`config.mk`:
```
export PLATFORM = asap7
export DESIGN_NAME = alu_issue_queue
export DESIGN_NICKNAME = d
export VERILOG_FILES = /design/src/rtl/alu_issue_queue.sv
export SDC_FILE = /design/constraint.sdc
export NUM_CORES = 1
export LEC_CHECK = 0
export BUFFER_PORTS_ARGS = -buffer_cell BUFx2_ASAP7_75t_R
export CORE_UTILIZATION = 59
export CORNER = BC
export CTS_CLUSTER_DIAMETER = 40
export DETAILED_ROUTE_END_ITERATION = 16
export GPL_TIMING_DRIVEN = 0
export PLACE_DENSITY_LB_ADDON = 0.2
export SLEW_MARGIN = 20
export SYNTH_ARGS = -nofsm -noshare
export SYNTH_HDL_FRONTEND = slang
export SYNTH_SLANG_ARGS = --single-unit
```
`constraint.sdc`:
```
# times in ps, capacitances in fF
create_clock -name clk -period 205 [get_ports clk]
set_input_delay 10.25 -clock clk [delete_from_list [all_inputs] [get_ports clk]]
set_output_delay 10.25 -clock clk [all_outputs]
set_load 1 [all_outputs]
```
`src/rtl/alu_issue_queue.sv`:
```
// alu_issue_queue
//   Issue stage in front of a combinational ALU (op 00 add, 01 sub, 10 AND,
//   11 OR). Commands are buffered in a DEPTH-entry FIFO. The head is issued
//   into registered alu_a/alu_b/alu_op. The ALU result is captured one cycle
//   later and presented on a valid/ready output port. The ALU therefore sits
//   on a single register-to-register path.
//
//   Optional feature macro: ALU_ISSUE_FLAGS_EN adds the out_zero/out_carry flags.
//
//   Ports:
//     clk, rst              clock, asynchronous active-high reset
//     in_valid/in_ready     command handshake (in_a, in_b, in_op)
//     alu_a/alu_b/alu_op    registered operands and opcode driving the ALU
//     alu_y                 ALU combinational result
//     out_valid/out_ready   result handshake (out_y, out_op)
//     count                 FIFO occupancy
//     out_zero/out_carry    result flags (ALU_ISSUE_FLAGS_EN only)
module alu_issue_queue #(
    parameter int DEPTH = 4,
    parameter int WIDTH = 8
) (
    input  logic                     clk,
    input  logic                     rst,
    input  logic                     in_valid,
    output logic                     in_ready,
    input  logic [WIDTH-1:0]         in_a,
    input  logic [WIDTH-1:0]         in_b,
    input  logic [1:0]               in_op,
    output logic [WIDTH-1:0]         alu_a,
    output logic [WIDTH-1:0]         alu_b,
    output logic [1:0]               alu_op,
    input  logic [WIDTH-1:0]         alu_y,
    output logic                     out_valid,
    input  logic                     out_ready,
    output logic [WIDTH-1:0]         out_y,
    output logic [1:0]               out_op,
    output logic [$clog2(DEPTH):0]   count
`ifdef ALU_ISSUE_FLAGS_EN
    ,
    output logic                     out_zero,
    output logic                     out_carry
`endif
);

    localparam int PW = $clog2(DEPTH);
    localparam int CW = PW + 1;
    localparam int EW = 2 * WIDTH + 2;

    typedef enum logic [1:0] {
        IDLE = 2'd0,
        EXEC = 2'd1,
        DONE = 2'd2
    } state_t;

    state_t          state;
    state_t          state_next;
    logic [EW-1:0]   mem [DEPTH];
    logic [PW-1:0]   wr_ptr;
    logic [PW-1:0]   rd_ptr;
    logic            push;
    logic            pop;
    logic            capture;
    logic            release_out;

    assign in_ready = (count < CW'(DEPTH));
    assign push     = in_valid && in_ready;

    // FSM next state. Pop decisions use the registered count, so a command
    // pushed on this edge cannot be issued before the next cycle.
    always_comb begin
        state_next  = state;
        pop         = 1'b0;
        capture     = 1'b0;
        release_out = 1'b0;
        case (state)
            IDLE: begin
                if (count != '0) begin
                    pop        = 1'b1;
                    state_next = EXEC;
                end
            end
            EXEC: begin
                capture    = 1'b1;
                state_next = DONE;
            end
            DONE: begin
                if (out_ready) begin
                    release_out = 1'b1;
                    if (count != '0) begin
                        pop        = 1'b1;
                        state_next = EXEC;
                    end else begin
                        state_next = IDLE;
                    end
                end
            end
            default: state_next = IDLE;
        endcase
    end

    always_ff @(posedge clk or posedge rst) begin
        if (rst) begin
            state <= IDLE;
        end else begin
            state <= state_next;
        end
    end

    // Storage is not reset. Only the pointers and the occupancy define its contents.
    always_ff @(posedge clk) begin
        if (push) begin
            mem[wr_ptr] <= {in_op, in_a, in_b};
        end
    end

    always_ff @(posedge clk or posedge rst) begin
        if (rst) begin
            wr_ptr <= '0;
            rd_ptr <= '0;
            count  <= '0;
        end else begin
            if (push) begin
                wr_ptr <= wr_ptr + PW'(1);
            end
            if (pop) begin
                rd_ptr <= rd_ptr + PW'(1);
            end
            case ({push, pop})
                2'b10:   count <= count + CW'(1);
                2'b01:   count <= count - CW'(1);
                default: count <= count;
            endcase
        end
    end

`ifdef ALU_ISSUE_FLAGS_EN
    logic [WIDTH:0] sum_ext;
    logic           carry_calc;

    assign sum_ext = {1'b0, alu_a} + {1'b0, alu_b};

    always_comb begin
        carry_calc = 1'b0;
        case (alu_op)
            2'b00:   carry_calc = sum_ext[WIDTH];
            2'b01:   carry_calc = (alu_a < alu_b);
            default: carry_calc = 1'b0;
        endcase
    end
`endif

    // Issue and result registers. alu_* hold their last value in IDLE and DONE.
    always_ff @(posedge clk or posedge rst) begin
        if (rst) begin
            alu_a     <= '0;
            alu_b     <= '0;
            alu_op    <= '0;
            out_y     <= '0;
            out_op    <= '0;
            out_valid <= 1'b0;
`ifdef ALU_ISSUE_FLAGS_EN
            out_zero  <= 1'b0;
            out_carry <= 1'b0;
`endif
        end else begin
            if (pop) begin
                {alu_op, alu_a, alu_b} <= mem[rd_ptr];
            end
            if (capture) begin
                out_y     <= alu_y;
                out_op    <= alu_op;
                out_valid <= 1'b1;
`ifdef ALU_ISSUE_FLAGS_EN
                out_zero  <= (alu_y == '0);
                out_carry <= carry_calc;
`endif
            end else if (release_out) begin
                out_valid <= 1'b0;
            end
        end
    end

endmodule

```
`asap7_excerpts/config.mk`:
```
# Excerpt of asap7/config.mk
# The design's config.mk overrides what is set with ?=.
export DONT_USE_CELLS          = *x1p*_ASAP7* *xp*_ASAP7*
export DONT_USE_CELLS          += SDF* ICG*
export IO_PLACER_H             ?= M4
export IO_PLACER_V             ?= M5
export PLACE_DENSITY ?= 0.60
export MIN_ROUTING_LAYER       ?= M2
export MIN_CLK_ROUTING_LAYER   ?= M4
export MAX_ROUTING_LAYER       ?= M7
```
`asap7_excerpts/tech.lef`:
```
# Excerpt of asap7/lef/asap7_tech_1x_201209.lef
LAYER M2
  TYPE ROUTING ;
  DIRECTION HORIZONTAL ;
  WIDTH 0.018 ;
  PITCH 0.045 0.036 ;
END M2
LAYER M3
  TYPE ROUTING ;
  DIRECTION VERTICAL ;
  PITCH 0.036 ;
  WIDTH 0.018 ;
END M3
LAYER M4
  TYPE ROUTING ;
  DIRECTION HORIZONTAL ;
  PITCH 0.048 ;
  WIDTH 0.024 ;
END M4
LAYER M5
  TYPE ROUTING ;
  DIRECTION VERTICAL ;
  PITCH 0.048 ;
  WIDTH 0.024 ;
END M5
LAYER M6
  TYPE ROUTING ;
  DIRECTION HORIZONTAL ;
  PITCH 0.064 ;
  WIDTH 0.032 ;
END M6
LAYER M7
  TYPE ROUTING ;
  DIRECTION VERTICAL ;
  PITCH 0.064 ;
  WIDTH 0.032 ;
  TYPE ROUTING ;
  DIRECTION VERTICAL ;
END M7
# Excerpt of asap7/lef/asap7sc7p5t_28_R_1x_220121a.lef
SITE asap7sc7p5t
  CLASS CORE ;
  SIZE 0.054 BY 0.270 ;
END asap7sc7p5t
```
`asap7_excerpts/setRC.tcl`:
```
# Excerpt of asap7/setRC.tcl
# kohm/um and fF/um, for estimates until the routed wires are extracted.
set_layer_rc -layer M2 -resistance 4.62311E-02 -capacitance 1.84542E-01
set_layer_rc -layer M3 -resistance 3.63251E-02 -capacitance 1.53955E-01
set_layer_rc -layer M4 -resistance 2.03083E-02 -capacitance 1.89434E-01
set_layer_rc -layer M5 -resistance 1.93005E-02 -capacitance 1.71593E-01
set_layer_rc -layer M6 -resistance 1.18619E-02 -capacitance 1.76146E-01
set_layer_rc -layer M7 -resistance 1.25311E-02 -capacitance 1.47030E-01
set_wire_rc -signal -resistance 3.23151E-02 -capacitance 1.73323E-01
set_wire_rc -clock -resistance 5.13971E-02 -capacitance 1.44549E-01
```
`asap7_excerpts/cells.lib`:
```
/* Excerpt of the cell library that the flow read, with its values unchanged. Cells: for some kinds
   of gate, the type with the most total area after synthesis of run 1. Some cells of the worst
   setup path after synthesis of run 1 are included. Some of that path's arcs have their delay
   table, with only the index points near the path's slews and loads. Where several tables fit an
   arc's edges, the slowest sets its delay; tables that set no delay on this path are left out.
   Further tables are examples, with their first few index points only. Units and nominal
   conditions, the same in each file, are given once. Other cells, attributes and tables are
   omitted. */
/* asap7/lib/NLDM/asap7sc7p5t_AO_RVT_FF_nldm_211120.lib.gz */
library (asap7sc7p5t_AO_RVT_FF_nldm_211120) {
  delay_model : table_lookup;
  capacitive_load_unit (1,ff);
  leakage_power_unit : "1pW";
  time_unit : "1ps";
  voltage_unit : "1V";
  nom_temperature : 0;
  nom_voltage : 0.77;
  operating_conditions (PVT_0P77V_0C) {
    process : 1;
    temperature : 0;
    voltage : 0.77;
  }
  power_lut_template (power_template_7x7_x1) {
    variable_1 : input_transition_time;
    variable_2 : total_output_net_capacitance;
  }
  cell (AO21x1_ASAP7_75t_R) {
    area : 0.08748;
    leakage_power () {
      value : 82.0151;
    }
    pin (Y) {
      direction : output;
      function : "(A1 * A2) + (B)";
      internal_power () {
        related_pin : "B";
        when : "(!A1 * !A2)";
        rise_power (power_template_7x7_x1) {
          index_1 ("5, 10, 20");
          index_2 ("0.72, 1.44, 2.88");
          values ( \
            "0.124563, 0.130423, 0.135505", \
            "0.118582, 0.123404, 0.128664", \
            "0.11508, 0.119451, 0.125006" \
          );
        }
      }
    }
    pin (A1) {
      direction : input;
      capacitance : 0.620008;
    }
    pin (A2) {
      direction : input;
      capacitance : 0.634173;
    }
    pin (B) {
      direction : input;
      capacitance : 0.634463;
    }
  }
}
/* asap7/lib/NLDM/asap7sc7p5t_OA_RVT_FF_nldm_211120.lib.gz */
library (asap7sc7p5t_OA_RVT_FF_nldm_211120) {
  lu_table_template (delay_template_7x7_x1) {
    variable_1 : input_net_transition;
    variable_2 : total_output_net_capacitance;
  }
  cell (OA21x2_ASAP7_75t_R) {
    area : 0.10206;
    pin (Y) {
      direction : output;
      function : "(A1 * B) + (A2 * B)";
      timing () {
        related_pin : "B";
        timing_sense : positive_unate;
        timing_type : combinational;
        when : "(A1 * !A2)";
        cell_rise (delay_template_7x7_x1) {
          index_1 ("10, 20, 40");
          index_2 ("1.44, 2.88");
          values ( \
            "17.1387, 19.688", \
            "18.9316, 21.4773", \
            "21.713, 24.3251" \
          );
        }
      }
    }
    pin (A1) {
      direction : input;
      capacitance : 0.618357;
    }
    pin (A2) {
      direction : input;
      capacitance : 0.64849;
    }
    pin (B) {
      direction : input;
      capacitance : 0.636321;
    }
  }
}
/* asap7/lib/NLDM/asap7sc7p5t_SIMPLE_RVT_FF_nldm_211120.lib.gz */
library (asap7sc7p5t_SIMPLE_RVT_FF_nldm_250407) {
  lu_table_template (delay_template_7x7) {
    variable_1 : input_net_transition;
    variable_2 : total_output_net_capacitance;
  }
  cell (NAND2x1_ASAP7_75t_R) {
    area : 0.08748;
    cell_leakage_power : 73.0228;
    leakage_power () {
      value : 73.0228;
    }
    pin (Y) {
      direction : output;
      function : "(!A) + (!B)";
      timing () {
        related_pin : "B";
        timing_sense : negative_unate;
        timing_type : combinational;
        cell_rise (delay_template_7x7) {
          index_1 ("5, 10");
          index_2 ("0.72, 1.44, 2.88");
          values ( \
            "6.22961, 8.31209, 12.2772", \
            "7.80387, 9.91639, 13.8902" \
          );
        }
      }
    }
    pin (A) {
      direction : input;
      capacitance : 1.07898;
    }
    pin (B) {
      direction : input;
      capacitance : 1.08055;
    }
  }
  cell (OR3x1_ASAP7_75t_R) {
    area : 0.08748;
    pin (Y) {
      direction : output;
      function : "(A) + (B) + (C)";
      timing () {
        related_pin : "C";
        timing_sense : positive_unate;
        timing_type : combinational;
        cell_fall (delay_template_7x7) {
          index_1 ("10, 20, 40, 80");
          index_2 ("0.72, 1.44");
          values ( \
            "20.6325, 23.1986", \
            "22.3352, 24.8895", \
            "24.8863, 27.5249", \
            "28.8688, 31.6153" \
          );
        }
      }
    }
    pin (A) {
      direction : input;
      capacitance : 0.653695;
    }
    pin (B) {
      direction : input;
      capacitance : 0.613187;
    }
    pin (C) {
      direction : input;
      capacitance : 0.646268;
    }
  }
}
/* asap7/lib/NLDM/asap7sc7p5t_SEQ_RVT_FF_nldm_220123.lib */
library (asap7sc7p5t_SEQ_RVT_FF_nldm_220123) {
  lu_table_template (delay_template_7x7) {
    variable_1 : input_net_transition;
    variable_2 : total_output_net_capacitance;
  }
  power_lut_template (passive_power_template_7x1) {
    variable_1 : input_transition_time;
  }
  cell (DFFASRHQNx1_ASAP7_75t_R) {
    area : 0.37908;
    pin (QN) {
      direction : output;
      function : "IQN";
      timing () {
        related_pin : "CLK";
        timing_sense : non_unate;
        timing_type : rising_edge;
        cell_rise (delay_template_7x7) {
          index_1 ("5, 10");
          index_2 ("5.76, 11.52");
          values ( \
            "55.9834, 72.4464", \
            "57.5094, 74.0094" \
          );
        }
      }
    }
    pin (CLK) {
      direction : input;
      capacitance : 0.503152;
    }
    pin (D) {
      direction : input;
      capacitance : 0.623429;
    }
    pin (RESETN) {
      direction : input;
      capacitance : 0.802909;
    }
    pin (SETN) {
      direction : input;
      capacitance : 1.16446;
    }
    ff (IQN,IQNN) {
      clear : "!SETN";
      clocked_on : "CLK";
      next_state : "!D";
      preset : "!RESETN";
    }
  }
  cell (DFFHQNx1_ASAP7_75t_R) {
    area : 0.2916;
    leakage_power () {
      value : 150.698;
    }
    pin (QN) {
      direction : output;
      function : "IQN";
    }
    pin (CLK) {
      direction : input;
      capacitance : 0.52201;
      internal_power () {
        when : "(!D * !QN)";
        fall_power (passive_power_template_7x1) {
          index_1 ("5, 10");
          values ( \
            "0.729938, 0.724046" \
          );
        }
      }
    }
    pin (D) {
      direction : input;
      capacitance : 0.62135;
    }
    ff (IQN,IQNN) {
      clocked_on : "CLK";
      next_state : "!D";
    }
  }
}
```
The excerpt's cells in the synthesized netlist of run 1
{"cell": "DFFHQNx1", "count": 72, "total_area_um2": 20.995}
{"cell": "DFFASRHQNx1", "count": 38, "total_area_um2": 14.405}
{"cell": "AO21x1", "count": 57, "total_area_um2": 4.986}
{"cell": "NAND2x1", "count": 57, "total_area_um2": 4.986}
{"cell": "OA21x2", "count": 48, "total_area_um2": 4.899}
{"cell": "OR3x1", "count": 31, "total_area_um2": 2.712}
{"cell": "other types (17)", "count": 221, "total_area_um2": 18.575}
{"cell": "total", "count": 524, "total_area_um2": 71.559}

Slew, load and delay along the worst setup path after synthesis of run 1
Ideal clock, no wire load.
{"block": "synth_launch", "path_type": "reg2reg", "launch_clock_arrival_ps": 0.0}
{"cell": "DFFASRHQNx1", "arc": "CLK->QN", "edge_in_out": "rise->rise", "input_transition_ps": 0.0, "output_load_fF": 6.84, "cell_delay_ps": 57.5}
{"cell": "NAND2x2", "arc": "A->Y", "edge_in_out": "rise->fall", "input_transition_ps": 49.9, "output_load_fF": 5.29, "cell_delay_ps": 15.5}
{"cell": "OR3x1", "arc": "C->Y", "edge_in_out": "fall->fall", "input_transition_ps": 20.5, "output_load_fF": 1.33, "cell_delay_ps": 24.6}
{"cell": "BUFx6f", "arc": "A->Y", "edge_in_out": "fall->fall", "input_transition_ps": 12.1, "output_load_fF": 12.18, "cell_delay_ps": 18.7}
{"cell": "BUFx6f", "arc": "A->Y", "edge_in_out": "fall->fall", "input_transition_ps": 13.8, "output_load_fF": 6.92, "cell_delay_ps": 16.7}
{"cell": "NAND2x1", "arc": "B->Y", "edge_in_out": "fall->rise", "input_transition_ps": 9.4, "output_load_fF": 0.64, "cell_delay_ps": 7.4}
{"cell": "OA21x2", "arc": "B->Y", "edge_in_out": "rise->rise", "input_transition_ps": 12.0, "output_load_fF": 0.62, "cell_delay_ps": 16.1}
{"block": "synth_capture", "arrival_ps": 156.4, "t_required_ps": 190.0, "path_slack_ps": 33.6}

==> impl_metrics.env, run 1 <==
export IMPL_status="finished, final reports clean"
export IMPL_grt_pass1_wl_um=2260
export IMPL_dieArea_um2=169
export IMPL_port_buffers=62
export IMPL_fillerInstances=567
export IMPL_drtPass1Iterations=4
export IMPL_yosys_register_bits=110
export IMPL_timing_final_crit_share_pct=90.4
export IMPL_yosysSeqAreaShare_pct=49.5
export IMPL_mostFrequentLayoutCell="BUFx2"
export IMPL_cts_clk_slew_worst_paths_ps=23
export IMPL_ctsHtreeMaxLevel=3
export IMPL_critical_path_cell_chain="AND4x1 -> BUFx3 -> BUFx2 -> AO21x1 -> BUFx2"
export IMPL_die_w_um=13.0
export IMPL_netlist_instances=524
export IMPL_synth_distinct_cells=23
export IMPL_critPathArrivalTime_ps=228
export IMPL_synthesis_area_um2=71.6
export IMPL_min_delay_path_class="in -> reg"
export IMPL_finalWorstSetupSlack_ps=19.7
export IMPL_clock_latency_ps=50
export IMPL_synthTopCellsByArea="DFFHQNx1 29%, DFFASRHQNx1 20%, AO21x1 7.0%"
export IMPL_postCtsSetupRepairBufs=0
export IMPL_finalSetupTns_ps=0
export IMPL_clk_root_buffer_cell="BUFx4"
export IMPL_cts_buffers=9
export IMPL_drv_cap=0
export IMPL_start_util_pct=60.4
export IMPL_placed_cells=703
export IMPL_synth_top_area_share_pct=29.3
export IMPL_ant_nets=0
export IMPL_timing_rr_start="count[2]"
export IMPL_slew_viol_final=0
export IMPL_pre_cts_ws_ps=19.0
export IMPL_tightest_slew_ps=54.6
export IMPL_drt_iter0_drc=90
export IMPL_yosysTopAreaCell="DFFHQNx1"
export IMPL_drive_above_1_share_pct=40.4
export IMPL_finalWorstPathRequiredPeriod_ps=185
export IMPL_vias=5139
export IMPL_wl_per_cell_um=1.75
export IMPL_clock_skew_ps=4.07
export IMPL_drt_wl_total_um=1400
export IMPL_cpPeakStageDelay_ps=64
export IMPL_ir_worst_vdd_v=0.0221
export IMPL_synth_area_per_cell_um2=0.137
export IMPL_rsz0062_at_grt="false"
export IMPL_grt_pass1_vias=4840
export IMPL_grt_use_total_pct=10.4
export IMPL_core_um2=118
export IMPL_slowest_stage="DFFASRHQNx1"
export IMPL_grt_max_degree=39
export IMPL_fin_util_pct=74.6
export IMPL_cp_start_kind="flip-flop"
export IMPL_cts_sinks=110
export IMPL_cp_depth=5
export IMPL_finalPower_mw=4.64
export IMPL_slew_headroom_pct=82.9
export IMPL_worstPathRequired_ps=247
export IMPL_yosysWarnings=1
export IMPL_critPathMaxFanout=10
export IMPL_area_growth_pct=23.4
export IMPL_crit_end="mem[2][8]"
export IMPL_cp_num_buf_inv=3
export IMPL_antenna_cells=0
export IMPL_finalSetupViolCount=0
export IMPL_final_instance_count_excl_fill=803
export IMPL_ys_flop_type="DFFHQNx1"
export IMPL_grt_overflow=0
export IMPL_powerDensity_nw_per_um2=52500
export IMPL_dp_hpwl_um=946
export IMPL_hold_viol=0
export IMPL_post_route_drc_count=0
export IMPL_async_flop_share_pct=34.5
export IMPL_gp_congestion=0.559
export IMPL_fmax_ghz=5.40
export IMPL_placementRows=40
export IMPL_die_y_um=13.0
export IMPL_leakagePower_nw=49.6
export IMPL_io_pins=63
export IMPL_cts_tree="done"
export IMPL_startpoint="count[2]"
export IMPL_rr_worst_depth=5
export IMPL_crit_type="reg -> reg"
export IMPL_crit_top_cell="BUFx2"
export IMPL_nets=748
export IMPL_worst_setup_path_end_kind="flip-flop"
export IMPL_reg2reg_slack_ps=20
export IMPL_ctsLongestPathBuffers=2
export IMPL_avgViaCountPerCell=6.40
export IMPL_timing_rr_end="mem[2][8]"
export IMPL_path_delay_family="buffers and inverters"
export IMPL_final_cell_mix="156 x BUFx2, 75 x INVx1, 72 x DFFHQNx1"
worst min-delay path, cell delays in order:
cell and delay, ps:
BUFx2 10, BUFx2 12, OR3x1 19, OA21x2 12
layer usage:
layer | global-route usage, % | routed length, µm | vias to the layer above
M7 | 0 | 0 | -
M6 | 0 | 0 | 0
M5 | 3.24 | 42 | 0
M4 | 2.20 | 155 | 41
M3 | 20.8 | 666 | 333
M2 | 24.7 | 537 | 2727
M1 | - | - | 2038
registers in the layout, indices dropped and copies added, names as in the netlist, 2 cells and up:
signal,cells
alu_a,8
alu_b,8
alu_op,2
count,3
mem,72
out_op,2
out_y,8
rd_ptr,2
state,2
wr_ptr,2
area by class of cell:
type / count / area, µm² / area share [%]
plain buffers: 35 / 3.89 / 4.41
well taps: 80 / 2.33 / 2.64
tie cells: 38 / 1.66 / 1.88
repair buffers: 146 / 10.8 / 12.3
clock buffers: 13 / 1.78 / 2.01
multi-input cells: 304 / 29.0 / 32.8
flip-flops and latches: 110 / 35.4 / 40.1
clock inverters: 3 / 0.190 / 0.215
inverters: 74 / 3.24 / 3.66
power by group:
group / switching, mW / internal (mW) / total, mW
sequential: 0.289 / 1.55 / 1.84
combinational: 0.998 / 1.31 / 2.31
clock: 0.262 / 0.227 / 0.489
total: 1.55 / 3.09 / 4.64
worst min path at each step:
stage / cells past startpoint / slack (ps) / endpoint / start
2_1_floorplan: 1 / 14 / mem[1][15] / in_a[7]
3_3_place_gp: 2 / 29 / mem[1][13] / in_a[5]
3_5_place_dp: 2 / 30 / mem[0][13] / in_a[5]
4_1_cts: 4 / 0.002 / mem[0][7] / in_b[7]
5_1_grt: 4 / 0.007 / mem[2][17] / in_op[1]
6_report: 4 / 0.6 / out_y[2] / alu_y[2]
kinds of logic (layout without fill, tap and decap cells):
kind of cell | count (synthesis) | after routing | synth area share (%)
AND/OR/NAND/NOR | 152 | 152 | 18.7
AO/OA/AOI/OAI | 147 | 147 | 20.7
other | 1 | 38 | 0.0611
buffers and inverters | 109 | 271 | 9.96
XOR/XNOR | 5 | 5 | 1.12
flip-flops | 110 | 110 | 49.5
per-stage QoR:
stage               hold slack [ps]  cell area (µm²)
floorplan                      13.8             73.2
global placement               29.5             80.0
detailed placement             29.9             80.0
CTS                         0.00172             87.1
global route                0.00670             88.3
finish                        0.602             88.3
Yosys cell counts (all sizes together), types with 5 or more instances:
cell,number
INV,74
OR3,31
BUF,35
DFFHQN,72
NAND2,58
OA21,48
XNOR2,5
NOR2,56
DFFASRHQN,38
AO21,59
OA211,37
what timing repair did:
action | CTS | global route
hold buffers | 70 | 12
gates resized for setup | 0 | 0
hold endpoints to repair | 85 | 21
No activity file was read; power rests on OpenSTA's default activity.
==> run 2, diff against run 1 <==
--- a/config.mk
+++ b/config.mk
@@ -6,12 +6,14 @@
 export NUM_CORES = 1
 export LEC_CHECK = 0
 export BUFFER_PORTS_ARGS = -buffer_cell BUFx2_ASAP7_75t_R
+export CORE_MARGIN = 2
 export CORE_UTILIZATION = 59
 export CORNER = BC
 export CTS_CLUSTER_DIAMETER = 40
 export DETAILED_ROUTE_END_ITERATION = 16
 export GPL_TIMING_DRIVEN = 0
-export PLACE_DENSITY_LB_ADDON = 0.2
+export PLACE_DENSITY = 0.79
+export SETUP_SLACK_MARGIN = 20.0
 export SLEW_MARGIN = 20
 export SYNTH_ARGS = -nofsm -noshare
 export SYNTH_HDL_FRONTEND = slang
==> run 2 against run 1 <==
  * Global-route usage down 2.4 points
  * Worst hold slack better by 1.1 ps
  * Non-clock buffer count up 6
  * Register-to-register slack better by 3 ps
  * Routed wire length up 9.2%
  * Die area up 33%
  * Total power down 0.53%
  * Count of clock-buffer cells in the layout up 1
  * Largest cell class unchanged
  * Largest power group unchanged
==> impl_metrics.env, run 2 (synthesis results as in run 1) <==
export IMPL_placementRows=40
export IMPL_fin_util_pct=75.2
export IMPL_nets=754
export IMPL_start_util_pct=60.7
export IMPL_wl_m2_um=600
export IMPL_largest_reg_flops=72
export IMPL_m4_wirelength_um=149
export IMPL_drive_above_1_share_pct=40.9
export IMPL_drt_wl_total_um=1530
export IMPL_timing_final_crit_share_pct=88.9
export IMPL_cts_buffers=9
export IMPL_port_buffers=62
export IMPL_grt_pass1_wl_um=2400
export IMPL_cp_start_kind="flip-flop"
export IMPL_final_cell_mix="160 x BUFx2, 75 x INVx1, 72 x DFFHQNx1"
export IMPL_clock_skew_ps=3.52
export IMPL_drv_cap=0
export IMPL_grt_max_degree=39
export IMPL_rsz0062_at_grt="false"
export IMPL_slew_viol_final=0
export IMPL_cts_clk_slew_worst_paths_ps=21
export IMPL_ctsHtreeMaxLevel=3
export IMPL_die_w_um=15.0
export IMPL_grt_overflow=0
export IMPL_pre_cts_ws_ps=17.9
export IMPL_finalWorstSetupSlack_ps=22.7
export IMPL_fmax_ghz=5.49
export IMPL_status="finished, final reports clean"
export IMPL_wl_per_cell_um=1.89
export IMPL_clk_root_buffer_cell="BUFx4"
export IMPL_regMostFlops="mem"
export IMPL_drt_iter0_drc=148
export IMPL_crit_type="reg -> reg"
export IMPL_finalSetupViolCount=0
export IMPL_vias=5258
export IMPL_critPathMaxFanout=10
export IMPL_worstPathRequired_ps=246
export IMPL_avgViaCountPerCell=6.50
export IMPL_hold_viol=0
export IMPL_ant_nets=0
export IMPL_powerDensity_nw_per_um2=52100
export IMPL_clock_latency_ps=49
export IMPL_gp_congestion=0.572
export IMPL_tightest_slew_ps=47.1
export IMPL_core_um2=118
export IMPL_grt_use_total_pct=8.05
export IMPL_die_y_um=15.0
export IMPL_dp_hpwl_um=1020
export IMPL_dieArea_um2=225
export IMPL_cts_resized=0
export IMPL_antenna_cells=0
export IMPL_cts_tree="done"
export IMPL_finalWorstPathRequiredPeriod_ps=182
export IMPL_finalSetupTns_ps=0
export IMPL_min_delay_path_class="in -> reg"
export IMPL_cts_sinks=110
export IMPL_io_pins=63
export IMPL_critPathArrivalTime_ps=224
export IMPL_slew_headroom_pct=85.3
export IMPL_worst_setup_path_end_kind="flip-flop"
export IMPL_post_route_drc_count=0
export IMPL_area_growth_pct=23.8
export IMPL_wl_m3_um=736
export IMPL_grt_pass1_vias=4812
export IMPL_leakagePower_nw=49.7
export IMPL_mostFrequentLayoutCell="BUFx2"
export IMPL_ctsLongestPathBuffers=2
export IMPL_drtPass1Iterations=4
export IMPL_ir_worst_vdd_v=0.0233
[run 2: metrics by stage]
stage | total power [mW] | hold slack [ps] | instance area [µm²] | std cells
6_report | 4.61 | 1.73 | 88.6 | 809
5_1_grt | 4.76 | 0.223 | 88.6 | 809
4_1_cts | 4.59 | 0.0242 | 87.5 | 799
3_5_place_dp | 4.10 | 29.9 | 80.0 | 703
3_3_place_gp | 4.07 | 29.5 | 80.0 | 703
2_1_floorplan | 3.73 | 13.8 | 73.2 | 561
[run 2: area by class of cell]
cell class	instances	area (µm²)
Buffer	35	3.89
Sequential cell	110	35.4
Inverter	74	3.24
Clock inverter	2	0.117
Timing Repair Buffer	152	11.5
Tap cell	80	2.33
Fill cell	588	29.2
Multi-Input combinational cell	304	29.0
Tie cell	38	1.66
Clock buffer	14	1.49
[run 2: final timing paths]
kind | startpoint | to | slack (ps) | depth (start not counted)
min | in_b[1] | mem[2][1] | 2 | 4
min reg2reg | out_valid | out_valid | 42 | 1
max in group asynchronous | rst | alu_b[3] | 145 | 7
max reg2reg | count[2] | mem[3][8] | 23 | 7
min in group asynchronous | rst | out_y[5] | 9 | 6
max | count[2] | mem[3][8] | 23 | 7
[run 2: report_power, final]
group | internal (mW) | switching [mW]
Combinational | 1.33 | 1.02
Sequential | 1.55 | 0.283
Clock | 0.172 | 0.251
Total | 3.05 | 1.56
[run 2: critical path: stages, from the launching register on]
cell	delay (ps)
DFFASRHQNx1	50
BUFx3	18
NAND2x2	11
OR3x1	25
BUFx6f	18
BUFx12f	19
NAND2x1	9
OA21x2	17
[run 2: layer usage]
layer,vias up,part of all wire [%],track usage [%]
M7,-,0,0
M2,2841,39,18.8
M6,0,0,0
M1,2050,-,-
M3,325,48,16.0
M5,0,2.9,2.43
M4,42,9.7,2.03
[run 2: repair_timing]
action	in CTS	in global routing
setup buffers	2	2
hold buffers	78	6
endpoints found under the setup margin	1	4
hold endpoints to repair	85	23
==> run 3, diff against run 2 <==
--- a/config.mk
+++ b/config.mk
@@ -13,6 +13,7 @@
 export DETAILED_ROUTE_END_ITERATION = 16
 export GPL_TIMING_DRIVEN = 0
 export PLACE_DENSITY = 0.79
+export RECOVER_POWER = 50
 export SETUP_SLACK_MARGIN = 20.0
 export SLEW_MARGIN = 20
 export SYNTH_ARGS = -nofsm -noshare
==> run 3 against run 2 <==
  * Via count is 0.25% higher
  * Routed wire length decreased by 0.26%
  * Register-to-register slack worse by 7 ps
  * Largest power group unchanged
  * Worst hold slack improved by 0.85 ps
  * Highest routed layer unchanged
  * Critical endpoint is now mem[2][4]
==> impl_metrics.env, run 3 (synthesis results as in run 1) <==
export IMPL_start_util_pct=60.7
export IMPL_critPathMaxFanout=10
export IMPL_drv_cap=0
export IMPL_core_um2=118
export IMPL_drt_iter0_drc=112
export IMPL_slowest_stage="DFFASRHQNx1"
export IMPL_clock_skew_ps=3.32
export IMPL_port_buffers=62
export IMPL_cpPeakStageDelay_ps=50
export IMPL_ctsHtreeMaxLevel=3
export IMPL_vias=5271
export IMPL_hold_ws_ps=2.58
export IMPL_critPathArrivalTime_ps=231
export IMPL_wl_per_cell_um=1.89
export IMPL_cts_tree="done"
export IMPL_slew_headroom_pct=81.7
export IMPL_dieArea_um2=225
export IMPL_slew_viol_final=0
export IMPL_grt_overflow=0
export IMPL_final_cell_mix="169 x BUFx2, 75 x INVx1, 72 x DFFHQNx1"
export IMPL_die_y_um=15.0
export IMPL_finalWorstPathRequiredPeriod_ps=189
export IMPL_grt_pass1_wl_um=2400
export IMPL_clk_root_buffer_cell="BUFx4"
export IMPL_grt_max_degree=39
export IMPL_cts_buffers=9
export IMPL_placementRows=40
export IMPL_fmax_ghz=5.29
export IMPL_pwr_share_seq_pct=39.9
export IMPL_ant_nets=0
export IMPL_mostFrequentLayoutCell="BUFx2"
export IMPL_hold_viol=0
export IMPL_ir_worst_vdd_v=0.0233
export IMPL_crit_top_cell="BUFx2"
export IMPL_status="finished, final reports clean"
export IMPL_area_growth_pct=22.9
export IMPL_largest_reg_flops=72
export IMPL_antenna_cells=0
export IMPL_drtPass1Iterations=4
export IMPL_regMostFlops="mem"
export IMPL_die_w_um=15.0
export IMPL_clkPwrFrac_pct=9.2
export IMPL_reg2reg_slack_ps=16
export IMPL_rsz0062_at_grt="false"
export IMPL_worstPathRequired_ps=247
export IMPL_critical_path_cell_chain="BUFx3 -> AND4x1 -> BUFx2 -> BUFx2 -> AO21x1 -> BUFx2"
export IMPL_cp_start_kind="flip-flop"
export IMPL_cts_clk_slew_worst_paths_ps=20
export IMPL_post_route_drc_count=0
export IMPL_io_pins=63
export IMPL_finalSetupTns_ps=0
export IMPL_finalWorstSetupSlack_ps=15.8
export IMPL_grt_use_total_pct=8.05
export IMPL_drive_above_1_share_pct=40.7
export IMPL_crit_type="reg -> reg"
export IMPL_p_sw_mw=1.55
export IMPL_grt_pass1_vias=4812
export IMPL_finalSetupViolCount=0
export IMPL_combPwrFrac_pct=50.9
export IMPL_tightest_slew_ps=58.5
export IMPL_nets=754
export IMPL_ctsLongestPathBuffers=2
export IMPL_timing_final_crit_share_pct=92.3
export IMPL_leakagePower_nw=48.9
export IMPL_drt_wl_total_um=1530
export IMPL_pre_cts_ws_ps=17.9
export IMPL_avgViaCountPerCell=6.52
export IMPL_gp_congestion=0.572
export IMPL_worst_setup_path_end_kind="flip-flop"
export IMPL_cts_sinks=110
export IMPL_p_int_mw=3.04
export IMPL_clock_latency_ps=49
export IMPL_min_delay_path_class="in -> reg"
export IMPL_dp_hpwl_um=1020
export IMPL_powerDensity_nw_per_um2=52200
export IMPL_swShare_pct=33.8
## run 3: critical path, delay by kind of cell, from the launching register on
kind	cells	cell delay [ps]
buf+inv	4	90
flops	1	50
simple gates	1	22
compound gates	1	18
## run 3: per-stage QoR
| stage | cells | area (µm²) | utilization, % | power [mW] |
|---|---|---|---|---|
| 3_3_place_gp | 703 | 80.0 | 67.9 | 4.07 |
| 4_1_cts | 799 | 87.5 | 74.3 | 4.59 |
| 5_1_grt | 809 | 87.9 | 74.7 | 4.74 |
| 3_5_place_dp | 703 | 80.0 | 67.9 | 4.10 |
| 2_1_floorplan | 561 | 73.2 | - | 3.73 |
| 6_report | 809 | 87.9 | 74.7 | 4.59 |
## run 3: worst paths after layout
kind,start,to,cells after the start
min reg2reg,out_valid,out_valid,1
max reg2reg,count[2],mem[2][4],6
max in group asynchronous,rst,alu_b[0],7
min,in_b[1],mem[2][1],4
min in group asynchronous,rst,out_y[0],6
max,count[2],mem[2][4],6
## run 3: per-layer routing
metal | wire length [µm] | vias up | GRT usage [%]
M1 | - | 2050 | -
M2 | 591 | 2833 | 18.8
M3 | 735 | 347 | 16.0
M4 | 153 | 41 | 2.03
M5 | 46 | 0 | 2.43
M6 | 0 | 0 | 0
M7 | 0 | - | 0
## run 3: power groups by stage
stage | Clock, mW | Combinational, mW | Sequential, mW
after floorplan | 0 | 1.88 | 1.85
after global placement | 0 | 2.21 | 1.87
after detailed placement | 0 | 2.23 | 1.87
after CTS | 0.426 | 2.33 | 1.83
after global routing | 0.445 | 2.44 | 1.86
final | 0.422 | 2.34 | 1.83
## run 3: cell type report
type | count | area (µm²)
Sequential cell | 110 | 35.4
Fill cell | 597 | 29.9
Multi-Input combinational cell | 304 | 28.9
Timing Repair Buffer | 152 | 11.1
Buffer | 35 | 3.67
Inverter | 74 | 3.24
Tap cell | 80 | 2.33
Tie cell | 38 | 1.66
Clock buffer | 14 | 1.49
Clock inverter | 2 | 0.117
## run 3: what timing repair did
action                                 CTS  global route
cloned                                   0             0
resized for setup                        0             0
setup buffers                            2             2
setup endpoints to repair                1             4
pin swaps                                0             0
endpoints found under the hold margin   85            23
hold buffers                            78             6
